$ cat src/rtl/btn_pkg.sv
// Shared constants for the push-button debounce bank: default debounce interval
// and the per-channel LED mode encoding.
package btn_pkg;

    localparam int   DEBOUNCE_10MS_12MHZ = 120000;

    localparam logic MODE_MOMENTARY = 1'b0;
    localparam logic MODE_TOGGLE    = 1'b1;

endpackage

$ cat src/rtl/button_debounce_ch.sv
// One debounced button channel: two-flop synchroniser, consecutive-cycle stability
// counter, press/release strobes and a press-driven toggle register.
module button_debounce_ch
    import btn_pkg::*;
#(
    parameter int DEBOUNCE_CYCLES = DEBOUNCE_10MS_12MHZ,
    parameter bit ACTIVE_LOW      = 1'b0
) (
    input  logic clk,
    input  logic rst_n,
    input  logic btn,
    input  logic mode,
    output logic pressed,
    output logic press_pulse,
    output logic release_pulse,
    output logic led
);

    localparam int               CNT_W        = $clog2(DEBOUNCE_CYCLES + 1);
    localparam logic [CNT_W-1:0] CNT_LAST     = CNT_W'(DEBOUNCE_CYCLES - 1);
    localparam logic             RELEASED_RAW = ACTIVE_LOW;

    logic             sync1;
    logic             sync2;
    logic             s;
    logic             stable;
    logic             toggle;
    logic             accept;
    logic [CNT_W-1:0] cnt;

    // NOTE: the synchroniser resets to the idle pin level, not to 0, so leaving
    // reset with an active-low button released is not mistaken for a press.
    always_ff @(posedge clk or negedge rst_n) begin
        if (!rst_n) begin
            sync1 <= RELEASED_RAW;
            sync2 <= RELEASED_RAW;
        end else begin
            sync1 <= btn;
            sync2 <= sync1;
        end
    end

    assign s      = sync2 ^ ACTIVE_LOW;
    assign accept = (s != stable) && (cnt == CNT_LAST);

    // NOTE: non-blocking assignments here, so accept, cnt and stable are all
    // evaluated from their pre-edge values regardless of statement order.
    always_ff @(posedge clk or negedge rst_n) begin
        if (!rst_n) begin
            cnt           <= '0;
            stable        <= 1'b0;
            toggle        <= 1'b0;
            press_pulse   <= 1'b0;
            release_pulse <= 1'b0;
        end else begin
            press_pulse   <= accept && s;
            release_pulse <= accept && !s;
            // Any return to the accepted level forfeits the whole count.
            if ((s == stable) || accept) begin
                cnt <= '0;
            end else begin
                cnt <= cnt + 1'b1;
            end
            if (accept) begin
                stable <= s;
            end
            if (accept && s) begin
                toggle <= ~toggle;
            end
        end
    end

    assign pressed = stable;
    assign led     = (mode == MODE_TOGGLE) ? toggle : stable;

endmodule

$ cat src/rtl/button_debounce_bank.sv
// Bank of N_CH independent debounced button channels with per-channel
// momentary/toggle LED drive.
module button_debounce_bank
    import btn_pkg::*;
#(
    parameter int N_CH            = 4,
    parameter int DEBOUNCE_CYCLES = DEBOUNCE_10MS_12MHZ,
    parameter bit ACTIVE_LOW      = 1'b0
) (
    input  logic            clk,
    input  logic            rst_n,
    input  logic [N_CH-1:0] btn,
    input  logic [N_CH-1:0] mode,
    output logic [N_CH-1:0] pressed,
    output logic [N_CH-1:0] press_pulse,
    output logic [N_CH-1:0] release_pulse,
    output logic [N_CH-1:0] led
);

    if (DEBOUNCE_CYCLES < 1) begin : g_bad_debounce
        $error("button_debounce_bank: DEBOUNCE_CYCLES must be >= 1");
    end

    for (genvar i = 0; i < N_CH; i++) begin : g_ch
        button_debounce_ch #(
            .DEBOUNCE_CYCLES (DEBOUNCE_CYCLES),
            .ACTIVE_LOW      (ACTIVE_LOW)
        ) u_ch (
            .clk           (clk),
            .rst_n         (rst_n),
            .btn           (btn[i]),
            .mode          (mode[i]),
            .pressed       (pressed[i]),
            .press_pulse   (press_pulse[i]),
            .release_pulse (release_pulse[i]),
            .led           (led[i])
        );
    end

endmodule

$ cat config.mk
export PLATFORM = asap7
export DESIGN_NAME = button_debounce_bank
export DESIGN_NICKNAME = d
export VERILOG_FILES = /design/src/rtl/btn_pkg.sv /design/src/rtl/button_debounce_ch.sv /design/src/rtl/button_debounce_bank.sv
export SDC_FILE = /design/constraint.sdc
export NUM_CORES = 1
export LEC_CHECK = 0
export ABC_AREA = 1
export BUFFER_PORTS_ARGS = -buffer_cell BUFx2_ASAP7_75t_R
export CAP_MARGIN = 20
export CORE_ASPECT_RATIO = 0.5
export CORE_MARGIN = 2.5
export CORE_UTILIZATION = 41
export CORNER = BC
export DETAILED_ROUTE_END_ITERATION = 8
export PLACE_DENSITY = 0.64
export SKIP_LAST_GASP = 1
export SYNTH_ARGS = -nofsm -noshare
export SYNTH_HDL_FRONTEND = slang
export SYNTH_SLANG_ARGS = --single-unit
$ cat constraint.sdc
# times in ps, capacitances in fF
create_clock -name clk -period 290 [get_ports clk]
set_input_delay 72.5 -clock clk [delete_from_list [all_inputs] [get_ports clk]]
set_output_delay 72.5 -clock clk [all_outputs]
set_load 0.5 [all_outputs]
Yosys cells after proc, flatten, opt, wreduce, memory -nomap -nowiden
Index checks and enable logic that the tools add are counted.
- register bits: 92
- output and inout bits: 16
- logic and storage cells: 76
- add/sub/neg operators: 4
- eq/ne operators: 12
- muxes and demuxes: 8
- bitwise operators: 4
- reduce and logical (&&, ||, !) cells: 20
- operator list (cell ; count):
    adder 17 x 1 -> 17 bit, second input constant ; 4
    equality test 17 bit, second input constant ; 4
    two-way mux 17 bit ; 4
    logical AND 1 bit ; 12
    equality test 1 bit ; 4
    logical NOT 1 bit ; 4
    logical OR 1 bit ; 4
    two-way mux 1 bit ; 4
    != test 1 bit ; 4
    inverter 1 bit ; 4

Logic depth before layout (Yosys ltp)
Gate-level depths: netlist of the first run.
- depth after elaboration: 4
- depth in mapped cells: 8
- gate-level depth less buffers: 8

Hierarchy
From an unflattened synthesis of the first run, not the netlist that was laid out.
- cell total of the unflattened synthesis: 580
- area, all modules: 86.722 µm²
- modules (own cells, without submodules) (module ; instances ; cells each ; area an instance (µm²)):
    button_debounce_ch ; 4 ; 145 ; 21.680

Worst setup path before layout of the first run
OpenSTA, ideal clock, no wires.
- kind: register to register
- start: register g_ch[3].u_ch.cnt[0]
- end: register g_ch[3].u_ch.cnt[11]
- arrival: 177.1 ps
- setup slack: 97.8 ps
- cell stages (with the launch flop): 8
- buffers on the path: 1
- period minus slack after synthesis: 192.2 ps
- cell sequence: DFFASRHQNx1 -> NOR2x2 -> NAND2x2 -> NOR2x2 -> NAND2x2 -> OAI21x1 -> BUFx12f -> AOI21x1
- longest elaborated chain between the ends: 4
- ends and longest elaborated chain (element ; line ; source):
    from (decl) ; button_debounce_ch.sv:29 ; logic [CNT_W-1:0] cnt;
    from (signal assigned) ; button_debounce_ch.sv:62 ; cnt <= cnt + 1'b1;
    branches (longest 3 deep; another with adder 17 x 1 -> 17 bit) ; - ;
    two-way mux 17 bit (*) ; button_debounce_ch.sv:59 ; if ((s == stable) || accept) begin
Mark *: on every way between the ends.
A chain may end at the register's enable or synchronous reset.

Worst setup path after layout of the first run
- start: register g_ch[0].u_ch.stable
- end: output port led[0]
- longest elaborated chain between the ends: 1
- ends and longest elaborated chain (element ; line ; source):
    from (decl) ; button_debounce_ch.sv:26 ; logic stable;
    from (signal assigned) ; button_debounce_ch.sv:65 ; stable <= s;
    two-way mux 1 bit ; button_debounce_ch.sv:74 ; assign led = (mode == MODE_TOGGLE) ? toggle : stable;
    to (decl) ; button_debounce_bank.sv:17 ; output logic [N_CH-1:0] led
No other way between the ends.

==> results of run 1 <==
[state kept, by name, summed over array words and instances (netlist names)]
register	flops
g_ch.u_ch.cnt	68
g_ch.u_ch.press_pulse	4
g_ch.u_ch.pressed	4
g_ch.u_ch.release_pulse	4
g_ch.u_ch.s	4
g_ch.u_ch.sync1	4
g_ch.u_ch.toggle	4
[worst max-delay path, cell delays in order (launching register included)]
cell and delay [ps]:
DFFASRHQNx1_ASAP7_75t_R 59, NOR2x1_ASAP7_75t_R 14, AO21x1_ASAP7_75t_R 17, BUFx2_ASAP7_75t_R 13
[worst paths after layout]
kind                                 startpoint                    to  slack [ps]  depth (start not counted)
max                        g_ch[0].u_ch.pressed                led[0]          63                          3
min                                      btn[3]    g_ch[3].u_ch.sync1          20                          1
max reg2reg                 g_ch[3].u_ch.cnt[0]   g_ch[3].u_ch.cnt[1]          64                          7
min reg2reg                  g_ch[2].u_ch.sync1        g_ch[2].u_ch.s          31                          1
max in group asynchronous                 rst_n  g_ch[1].u_ch.cnt[15]         193                          2
min in group asynchronous                 rst_n   g_ch[1].u_ch.cnt[2]          40                          1
[synthesized netlist by cell type]
cell type,n,area share
BUFx6f_ASAP7_75t_R,4,0.0068
AND3x1_ASAP7_75t_R,8,0.0082
TIEHIx1_ASAP7_75t_R,1,0.00051
NOR2x2_ASAP7_75t_R,13,0.022
NAND3x2_ASAP7_75t_R,3,0.010
DFFASRHQNx1_ASAP7_75t_R,92,0.41
OA211x2_ASAP7_75t_R,1,0.0014
OAI21x1_ASAP7_75t_R,10,0.014
OR4x1_ASAP7_75t_R,9,0.011
NAND2x1_ASAP7_75t_R,60,0.062
NOR3x1_ASAP7_75t_R,26,0.049
AO21x1_ASAP7_75t_R,7,0.0072
XNOR2x2_ASAP7_75t_R,8,0.015
BUFx2_ASAP7_75t_R,18,0.015
INVx1_ASAP7_75t_R,79,0.041
OA21x2_ASAP7_75t_R,1,0.0012
XOR2x2_ASAP7_75t_R,32,0.060
BUFx3_ASAP7_75t_R,6,0.0062
INVx2_ASAP7_75t_R,1,0.00068
NAND2x2_ASAP7_75t_R,7,0.012
NAND3x1_ASAP7_75t_R,25,0.047
BUFx12f_ASAP7_75t_R,1,0.0031
AOI21x1_ASAP7_75t_R,18,0.025
AND2x2_ASAP7_75t_R,26,0.027
NOR2x1_ASAP7_75t_R,133,0.14
AOI211x1_ASAP7_75t_R,1,0.0021
OR3x1_ASAP7_75t_R,1,0.0010
AND4x1_ASAP7_75t_R,5,0.0060
[cells by family after synthesis]
group	count (synthesis)
other cells	1
xor+xnor	40
buf+inv	109
flops	92
simple gates	316
compound gates	38
[through the flow]
| stage | worst slack [ps] | util | std cells |
|---|---|---|---|
| after floorplan | 97.81 | - | 687 |
| after CTS | 61.24 | 0.4569 | 777 |
| after global placement | 73.53 | 0.4481 | 761 |
| after global routing | 55.15 | 0.4569 | 777 |
| after detailed placement | 71.20 | 0.4481 | 761 |
| final | 63.36 | 0.4569 | 777 |
[final cells by class]
class,instances,area share
sequential,92,0.3763
clock buffer,12,0.01510
tap,74,0.02329
multi-input combinational,394,0.4751
timing repair buffer,29,0.02470
inverter,80,0.03792
clock inverter,4,0.004091
tie,92,0.04342
[layer usage]
metal / wire [µm] / track usage / vias up
M1: - / - / 1921
M2: 589 / 0.1039 / 2747
M3: 622 / 0.08544 / 147
M4: 68 / 0.01097 / 26
M5: 28 / 0.01029 / 0
M6: 0 / 0 / 0
M7: 0 / 0 / -
[power by group through the flow]
stage	logic, µW	registers [µW]	clock network, µW
after global placement	58.6	298	0
final	58.7	289	301
after floorplan	45.8	297	0
after global routing	62.7	289	322
after detailed placement	58.8	298	0
after CTS	58.9	289	309
==> impl_metrics.py, run 1 <==
metrics = {
    "sta": {
        "number_of_hold_violations_in_the_final_report": 0,
        "tightest_slew_ps": 127.0,
        "skew_ps": 4.006,
        "setup_viol": 0,
        "fin_hold_ws_ps": 19.86,
        "slew_headroom": 0.6032,
        "fin_tns_setup_ps": 0,
        "max_freq_mhz": 4412,
        "slew_viol_final": 0,
        "final_period_minus_worst_setup_slack_ps": 226.6,
        "final.period_utilization": 0.7815,
        "grt_setup_unrepaired": "false",
    },
    "route": {
        "routed-via-count": 4841,
        "drt_iter0_markers": 129,
        "average_wire_length_per_cell_after_detail_routing_um": 1.682,
        "dr.pass1.iters": 2,
        "drt_drc_violations_left": 0,
        "drt-vias-per-instance": 6.230,
        "final_antenna_net_count": 0,
        "drt-total-wl_um": 1307,
    },
    "synth": {
        "synth-compound-area-share": 0.05017,
        "netlist_area_um2": 85.15,
        "synth_seq_area_share": 0.4096,
        "yosys.cell_types.count": 28,
        "largest_family_of_logic_cells_by_synthesized_area": "simple AND/OR/NAND/NOR gates",
        "synth-adder-area-share": 0,
        "yosys_register_bits": 92,
        "syn_inst": 596,
        "synth-xor-area-share": 0.07534,
        "postSynthAreaPerCell_um2": 0.1429,
        "synth_warnings": 1,
        "synthSimpleGateAreaFrac": 0.3916,
    },
    "power": {
        "comb_power_share": 0.090,
        "report.power.total_uw": 648.9,
        "share_clk_of_total_power": 0.464,
        "net_load_switching_power_uw": 224.7,
        "power_density_nw_per_um2": 7002,
        "switching_share": 0.3462,
        "total_leakage_power_uw": 0.04112,
        "power_frac_seq": 0.445,
        "cell_internal_pwr_uw": 424.2,
        "ir_worst_vdd_mv": 2.616,
    },
    "final_layout": {
        "multiInputGateArea_um2": 44.03,
        "layout.cells.most_common": "NOR2x1_ASAP7_75t_R",
        "antenna_cells_inserted": 0,
        "num-nets-final": 708,
        "most-common-layout-cells": "133 x NOR2x1_ASAP7_75t_R, 92 x DFFASRHQNx1_ASAP7_75t_R, 92 x TIEHIx1_ASAP7_75t_R",
        "filler_cell_count": 1023,
        "post_route_cells_drive_above_1_share": 0.1949,
        "area.sequential_um2": 34.88,
        "final_cell_area_um2": 92.67,
        "syn2layout_area_growth_pct": 8.836,
    },
    "cts": {
        "cts-resized-gates": 0,
        "cts_tree": "done",
        "clock_tree.root_cell": "BUFx4_ASAP7_75t_R",
        "htreeDepth": 3,
        "cts_post_setup_buffers_inserted": 0,
        "clock_edge_transition_at_the_registers_on_the_reported_setup_and_hold_paths_ps": 22,
        "clock_sinks": 92,
        "clk_path_buf_depth": 2,
        "clkLatencyLatePin_ps": 50,
        "tritoncts.num_buffers": 9,
        "cts_hold_buf": 0,
    },
    "floorplan": {
        "dieArea_um2": 385.5,
        "design.portCount": 26,
        "floorplan.die.width_um": 25.38,
        "floorplan.initialDensity": 0.4198,
        "core_region_area_um2": 202.8,
        "die_h_um": 15.19,
        "number_of_standard_cell_rows_in_the_floorplan": 37,
    },
    "global_route": {
        "grt_pass1_wl_um": 2241,
        "grt-ovfl-total": 0,
        "global_route.usage.total": 0.04345,
        "grt_start_max_net_pins": 32,
        "grt_pass1_vias": 4629,
    },
    "worst_setup_path": {
        "crit_path_end_kind": "primary output",
        "timing.critical_path.arrival_ps": 154,
        "timing.critical_path.fanout_max": 5,
        "timing_worst_setup_path_type": "reg -> out",
        "cp_launch_type": "register",
        "crit_required_ps": 218,
    },
    "run": {
        "drv.max_cap_violation_count": 0,
    },
    "placement": {
        "placer_s_final_routability_congestion_estimate": 0.5241,
        "buffer_ports.inserted": 25,
        "place_hpwl_um": 1005,
        "place_area_um2": 90.89,
    },
    "hold_path": {
        "min_path_type": "in -> reg",
    },
    "status": {
        "run_status": "completed",
    },
}
Note: power is estimated with default switching activity, not from simulation.
==> inputs of run 2 (changes only) <==
- PLACE_DENSITY: 0.64 -> 0.66
- clock period: 290 -> 200 ps (I/O delays scaled with it)
==> run 2 against run 1 <==
Against the previous run:
- clock-buffer cell count decreased by 1
- critical endpoint is now led[1]
- highest routed layer unchanged
- combinational power increased by 67%
- first-iteration DRC count decreased by 36%
- clock power increased by 38%
- final area increased by 4.7%
- sequential share of layout area decreased by 1.7 points
==> impl_metrics.py, run 2 (synthesis results as in run 1) <==
metrics = {
    "power": {
        "cell_internal_pwr_uw": 607.0,
        "report.power.total_uw": 928.3,
        "share_clk_of_total_power": 0.445,
        "switching_share": 0.3461,
        "ir_worst_vdd_mv": 5.453,
        "comb_power_share": 0.105,
        "power_frac_seq": 0.449,
        "net_load_switching_power_uw": 321.3,
        "total_leakage_power_uw": 0.04704,
        "power_density_nw_per_um2": 9572,
    },
    "floorplan": {
        "number_of_standard_cell_rows_in_the_floorplan": 37,
        "core_region_area_um2": 202.8,
        "floorplan.initialDensity": 0.4198,
        "die_h_um": 15.19,
        "dieArea_um2": 385.5,
        "design.portCount": 26,
        "floorplan.die.width_um": 25.38,
    },
    "final_layout": {
        "area.sequential_um2": 34.88,
        "antenna_cells_inserted": 0,
        "num-nets-final": 757,
        "multiInputGateArea_um2": 44.03,
        "filler_cell_count": 1005,
        "layout.cells.most_common": "NOR2x1_ASAP7_75t_R",
        "registers.top_by_ff_count": "g_ch.u_ch.cnt",
        "post_route_cells_drive_above_1_share": 0.2473,
        "largest_register_ff_count": 68,
        "most-common-layout-cells": "133 x NOR2x1_ASAP7_75t_R, 92 x DFFASRHQNx1_ASAP7_75t_R, 92 x TIEHIx1_ASAP7_75t_R",
        "syn2layout_area_growth_pct": 13.90,
        "final_cell_area_um2": 96.99,
        "final-instance-count-excl-fill": 826,
    },
    "route": {
        "drt_iter0_markers": 82,
        "average_wire_length_per_cell_after_detail_routing_um": 1.575,
        "drt-total-wl_um": 1301,
        "dr.pass1.iters": 3,
        "final_antenna_net_count": 0,
        "drt-vias-per-instance": 6.114,
        "routed-via-count": 5050,
        "drt_drc_violations_left": 0,
    },
    "placement": {
        "buffer_ports.inserted": 25,
        "place_hpwl_um": 998,
        "pre_cts_ws_ps": 6.805,
        "place_area_um2": 93.52,
        "placer_s_final_routability_congestion_estimate": 0.5504,
        "post-place-cells": 791,
    },
    "worst_setup_path": {
        "crit_required_ps": 150,
        "critPathMostFrequentCell": "BUFx3_ASAP7_75t_R",
        "critical-path-max-stage-delay_ps": 46,
        "timing_worst_setup_path_type": "reg -> out",
        "crit_path_end_kind": "primary output",
        "timing.critical_path.fanout_max": 2,
        "cp_launch_type": "register",
        "crit_path_cell_trace": "BUFx3 > NOR2x1 > AO21x1 > BUFx3",
        "crit_slowest_cell": "DFFASRHQNx1_ASAP7_75t_R",
        "timing.critical_path.arrival_ps": 147,
    },
    "sta": {
        "slew_viol_final": 0,
        "final.period_utilization": 0.9859,
        "timing.final.ws_setup_ps": 2.830,
        "fin_hold_ws_ps": 7.337,
        "max_freq_mhz": 5072,
        "grt_setup_unrepaired": "true",
        "slew_headroom": 0.5323,
        "setup_viol": 0,
        "tightest_slew_ps": 149.7,
        "skew_ps": 3.755,
        "number_of_hold_violations_in_the_final_report": 0,
        "final_period_minus_worst_setup_slack_ps": 197.2,
    },
    "global_route": {
        "grt_pass1_wl_um": 2204,
        "global_route.usage.total": 0.04238,
        "grt_start_max_net_pins": 70,
        "grt_pass1_vias": 4807,
        "grt-ovfl-total": 0,
    },
    "cts": {
        "clock_edge_transition_at_the_registers_on_the_reported_setup_and_hold_paths_ps": 21,
        "clk_path_buf_depth": 2,
        "htreeDepth": 3,
        "clkLatencyLatePin_ps": 49,
        "clock_tree.root_cell": "BUFx4_ASAP7_75t_R",
        "tritoncts.num_buffers": 9,
        "cts_tree": "done",
        "clock_sinks": 92,
    },
    "hold_path": {
        "min_path_type": "in -> async",
    },
    "run": {
        "drv.max_cap_violation_count": 0,
    },
    "status": {
        "run_status": "completed",
    },
}
run 2: cell count changes in the layout (fill, tap and decap cells not counted), sizes merged:
cell / change
BUF: +48
INV: +1
run 2: worst paths after layout:
| path | slack (ps) | from | to | cells after the start |
|---|---|---|---|---|
| max | 3 | g_ch[1].u_ch.pressed | led[1] | 4 |
| min | 7 | rst_n | g_ch[3].u_ch.cnt[14] | 2 |
| max reg2reg | 8 | g_ch[0].u_ch.cnt[6] | g_ch[0].u_ch.cnt[15] | 7 |
| min reg2reg | 30 | g_ch[3].u_ch.sync1 | g_ch[3].u_ch.s | 1 |
| max in group asynchronous | 139 | rst_n | g_ch[1].u_ch.cnt[11] | 2 |
| min in group clk | 10 | btn[1] | g_ch[1].u_ch.sync1 | 2 |
run 2: worst max-delay path, delay by kind of cell, from the launching register on:
kind / cells / cell delay, ps
AOI/OAI and AO/OA: 1 / 16
DFF: 1 / 46
and+or+nand+nor: 1 / 7
buffers and inverters: 2 / 29
run 2: what timing repair did:
action	CTS	global route
hold buffers	4	0
resized for setup	0	1
hold endpoints to repair	4	0
gates cloned	0	0
setup buffers	6	10
pin swaps	2	2
endpoints found under the setup margin	3	19
run 2: metal layers:
layer | global-route usage | wire length, µm | up-vias
M3 | 0.08693 | 658 | 165
M6 | 0 | 0 | 0
M7 | 0 | 0 | -
M2 | 0.09677 | 540 | 2840
M5 | 0.01018 | 29 | 0
M4 | 0.01117 | 72 | 25
M1 | - | - | 2020
run 2: per-stage QoR:
stage	utilization	TNS [ps]
3_5_place_dp	0.4610	0
5_1_grt	0.4781	-7.638
4_1_cts	0.4733	-0.3899
2_1_floorplan	-	0
6_report	0.4781	0
3_3_place_gp	0.4610	0
run 2: cell type report:
type / instances / area share
Multi-Input combinational cell: 394 / 0.4540
Sequential cell: 92 / 0.3596
Timing Repair Buffer: 78 / 0.06915
Tie cell: 92 / 0.04149
Inverter: 80 / 0.03623
Tap cell: 74 / 0.02225
Clock buffer: 11 / 0.01308
Clock inverter: 5 / 0.004209
run 2: power by group through the flow:
stage | Combinational [µW] | Sequential, µW | Clock (µW)
floorplan | 66.4 | 431 | 0
global placement | 88.8 | 430 | 0
detailed placement | 89.3 | 430 | 0
CTS | 91.5 | 417 | 424
global route | 104 | 417 | 441
finish | 97.9 | 417 | 414
==> inputs of run 3 (changes only) <==
- SETUP_SLACK_MARGIN: default -> 15.0
==> run 3 against run 2 <==
Against the previous run:
- sequential power barely moved
- register-to-register slack improved by 11 ps
- sequential share of layout area is 1.7 points lower
- global-route usage grew 0.082 points
- clock-buffer cell count grew 1
- final area rose by 5.0%
- worst setup slack worse by 0.51 ps
- hold slack got worse by 1.6 ps
- core utilization is 2.4 points higher
- largest cell class unchanged
- largest power group unchanged
==> impl_metrics.py, run 3 (synthesis results as in run 1) <==
metrics = {
    "worst_setup_path": {
        "timing.critical_path.arrival_ps": 148,
        "crit_slowest_cell": "DFFASRHQNx1_ASAP7_75t_R",
        "critical-path-top-delay-family": "flip-flops",
        "crit_path_end_kind": "primary output",
        "r2r.worst_path.cells": 7,
        "crit_required_ps": 150,
        "rrSetupSlack_ps": 19,
        "critical-path-max-stage-delay_ps": 47,
        "crit_path_cell_trace": "BUFx3 > NOR2x1 > AO21x1 > BUFx3",
        "timing.critical_path.fanout_max": 2,
        "critPathMostFrequentCell": "BUFx3_ASAP7_75t_R",
        "r2r_start": "g_ch[3].u_ch.cnt[14]",
        "crit_buf_inv": 2,
        "timing_worst_setup_path_type": "reg -> out",
        "cp_launch_type": "register",
        "worst_r2r_endpoint": "g_ch[3].u_ch.cnt[16]",
    },
    "final_layout": {
        "antenna_cells_inserted": 0,
        "final_cell_area_um2": 101.9,
        "num-nets-final": 804,
        "post_route_cells_drive_above_1_share": 0.3045,
        "final_util": 0.5022,
        "largest_register_ff_count": 68,
        "most-common-layout-cells": "128 x NOR2x1_ASAP7_75t_R, 92 x DFFASRHQNx1_ASAP7_75t_R, 92 x TIEHIx1_ASAP7_75t_R",
        "registers.top_by_ff_count": "g_ch.u_ch.cnt",
        "final-instance-count-excl-fill": 872,
        "syn2layout_area_growth_pct": 19.62,
        "layout.cells.most_common": "NOR2x1_ASAP7_75t_R",
    },
    "route": {
        "drt-total-wl_um": 1350,
        "drt_drc_violations_left": 0,
        "average_wire_length_per_cell_after_detail_routing_um": 1.548,
        "final_antenna_net_count": 0,
        "routed-via-count": 5199,
        "drt_iter0_markers": 101,
        "drt-vias-per-instance": 5.962,
        "dr.pass1.iters": 3,
    },
    "sta": {
        "tightest_slew_ps": 94.49,
        "final.period_utilization": 0.9884,
        "number_of_hold_violations_in_the_final_report": 0,
        "timing.final.ws_setup_ps": 2.315,
        "skew_ps": 3.574,
        "max_freq_mhz": 5059,
        "setup_viol": 0,
        "fin_hold_ws_ps": 5.725,
        "grt_setup_unrepaired": "true",
        "slew_viol_final": 0,
        "slew_headroom": 0.7047,
        "final_period_minus_worst_setup_slack_ps": 197.7,
    },
    "global_route": {
        "grt_pass1_vias": 4897,
        "global_route.usage.total": 0.04320,
        "grt_pass1_wl_um": 2229,
        "grt_start_max_net_pins": 48,
        "grt-ovfl-total": 0,
    },
    "floorplan": {
        "core_region_area_um2": 202.8,
        "dieArea_um2": 385.5,
        "design.portCount": 26,
        "floorplan.die.width_um": 25.38,
        "floorplan.initialDensity": 0.4198,
        "die_h_um": 15.19,
        "number_of_standard_cell_rows_in_the_floorplan": 37,
    },
    "cts": {
        "clk_path_buf_depth": 2,
        "clock_sinks": 92,
        "tritoncts.num_buffers": 9,
        "clkLatencyLatePin_ps": 49,
        "htreeDepth": 3,
        "cts_tree": "done",
        "clock_tree.root_cell": "BUFx4_ASAP7_75t_R",
        "clock_edge_transition_at_the_registers_on_the_reported_setup_and_hold_paths_ps": 21,
    },
    "power": {
        "power_density_nw_per_um2": 9061,
        "total_leakage_power_uw": 0.05443,
        "ir_worst_vdd_mv": 4.950,
    },
    "run": {
        "drv.max_cap_violation_count": 0,
    },
    "placement": {
        "place_area_um2": 93.90,
        "post-place-cells": 793,
        "pre_cts_ws_ps": 6.941,
        "placer_s_final_routability_congestion_estimate": 0.5485,
        "place_hpwl_um": 987.3,
        "buffer_ports.inserted": 25,
    },
    "status": {
        "run_status": "completed",
    },
    "hold_path": {
        "min_path_type": "in -> async",
    },
}
## run 3: timing repair
item	4_1_cts	5_1_grt
setup buffers	15	44
pin swaps	7	22
setup endpoints to repair	46	70
resized for setup	8	7
hold buffers	5	0
endpoints found under the hold margin	8	0
## run 3: layout make-up
class	count	area (µm²)
fillers	1045	101.0
clock buffers	12	1.341
clock inverters	3	0.2624
well taps	74	2.158
flip-flops and latches	92	34.88
inverters	80	3.587
tie cells	92	4.024
repair buffers	125	11.17
multi-input cells	394	44.44
## run 3: power by group
part / total (µW) / leakage [µW] / switching (µW) / internal (µW)
logic: 103 / 0.0438 / 68.3 / 34.5
clock network: 403 / 0.00123 / 234 / 169
registers: 417 / 0.00939 / 8.70 / 408
total: 923 / 0.0544 / 311 / 611
## run 3: worst register-to-register path: stages (launching register included)
cell and delay, ps:
DFFASRHQNx1_ASAP7_75t_R 51, NOR2x1_ASAP7_75t_R 18, NAND2x1_ASAP7_75t_R 16, NOR2x1_ASAP7_75t_R 14, NAND2x2_ASAP7_75t_R 17, OAI21x1_ASAP7_75t_R 12, BUFx6f_ASAP7_75t_R 21, NOR2x1_ASAP7_75t_R 20
## run 3: worst max path at each step
stage                      endpoint            startpoint  slack (ps)  cells past startpoint
3_3_place_gp   g_ch[0].u_ch.cnt[11]   g_ch[0].u_ch.cnt[0]           8                      6
2_1_floorplan  g_ch[3].u_ch.cnt[11]   g_ch[3].u_ch.cnt[0]           9                      7
3_5_place_dp   g_ch[0].u_ch.cnt[15]   g_ch[0].u_ch.cnt[0]           7                      6
6_report                     led[1]  g_ch[1].u_ch.pressed           2                      4
4_1_cts                      led[1]  g_ch[1].u_ch.pressed          -2                      4
5_1_grt                      led[1]  g_ch[1].u_ch.pressed          -5                      4
## run 3: metal layers
metal  vias up  GRT usage  routed length, µm
M1        2112          -                  -
M2        2899    0.09441                539
M3         154    0.09129                713
M4          34    0.01216                 66
M5           0    0.01081                 30
M6           0          0                  0
M7           -          0                  0
## run 3: metrics by stage
stage	setup TNS, ps	power [µW]
global placement	0	519.5
detailed placement	0	520.1
CTS	-2.245	929.0
global route	-12.53	958.0
finish	0	922.9
floorplan	0	497.0
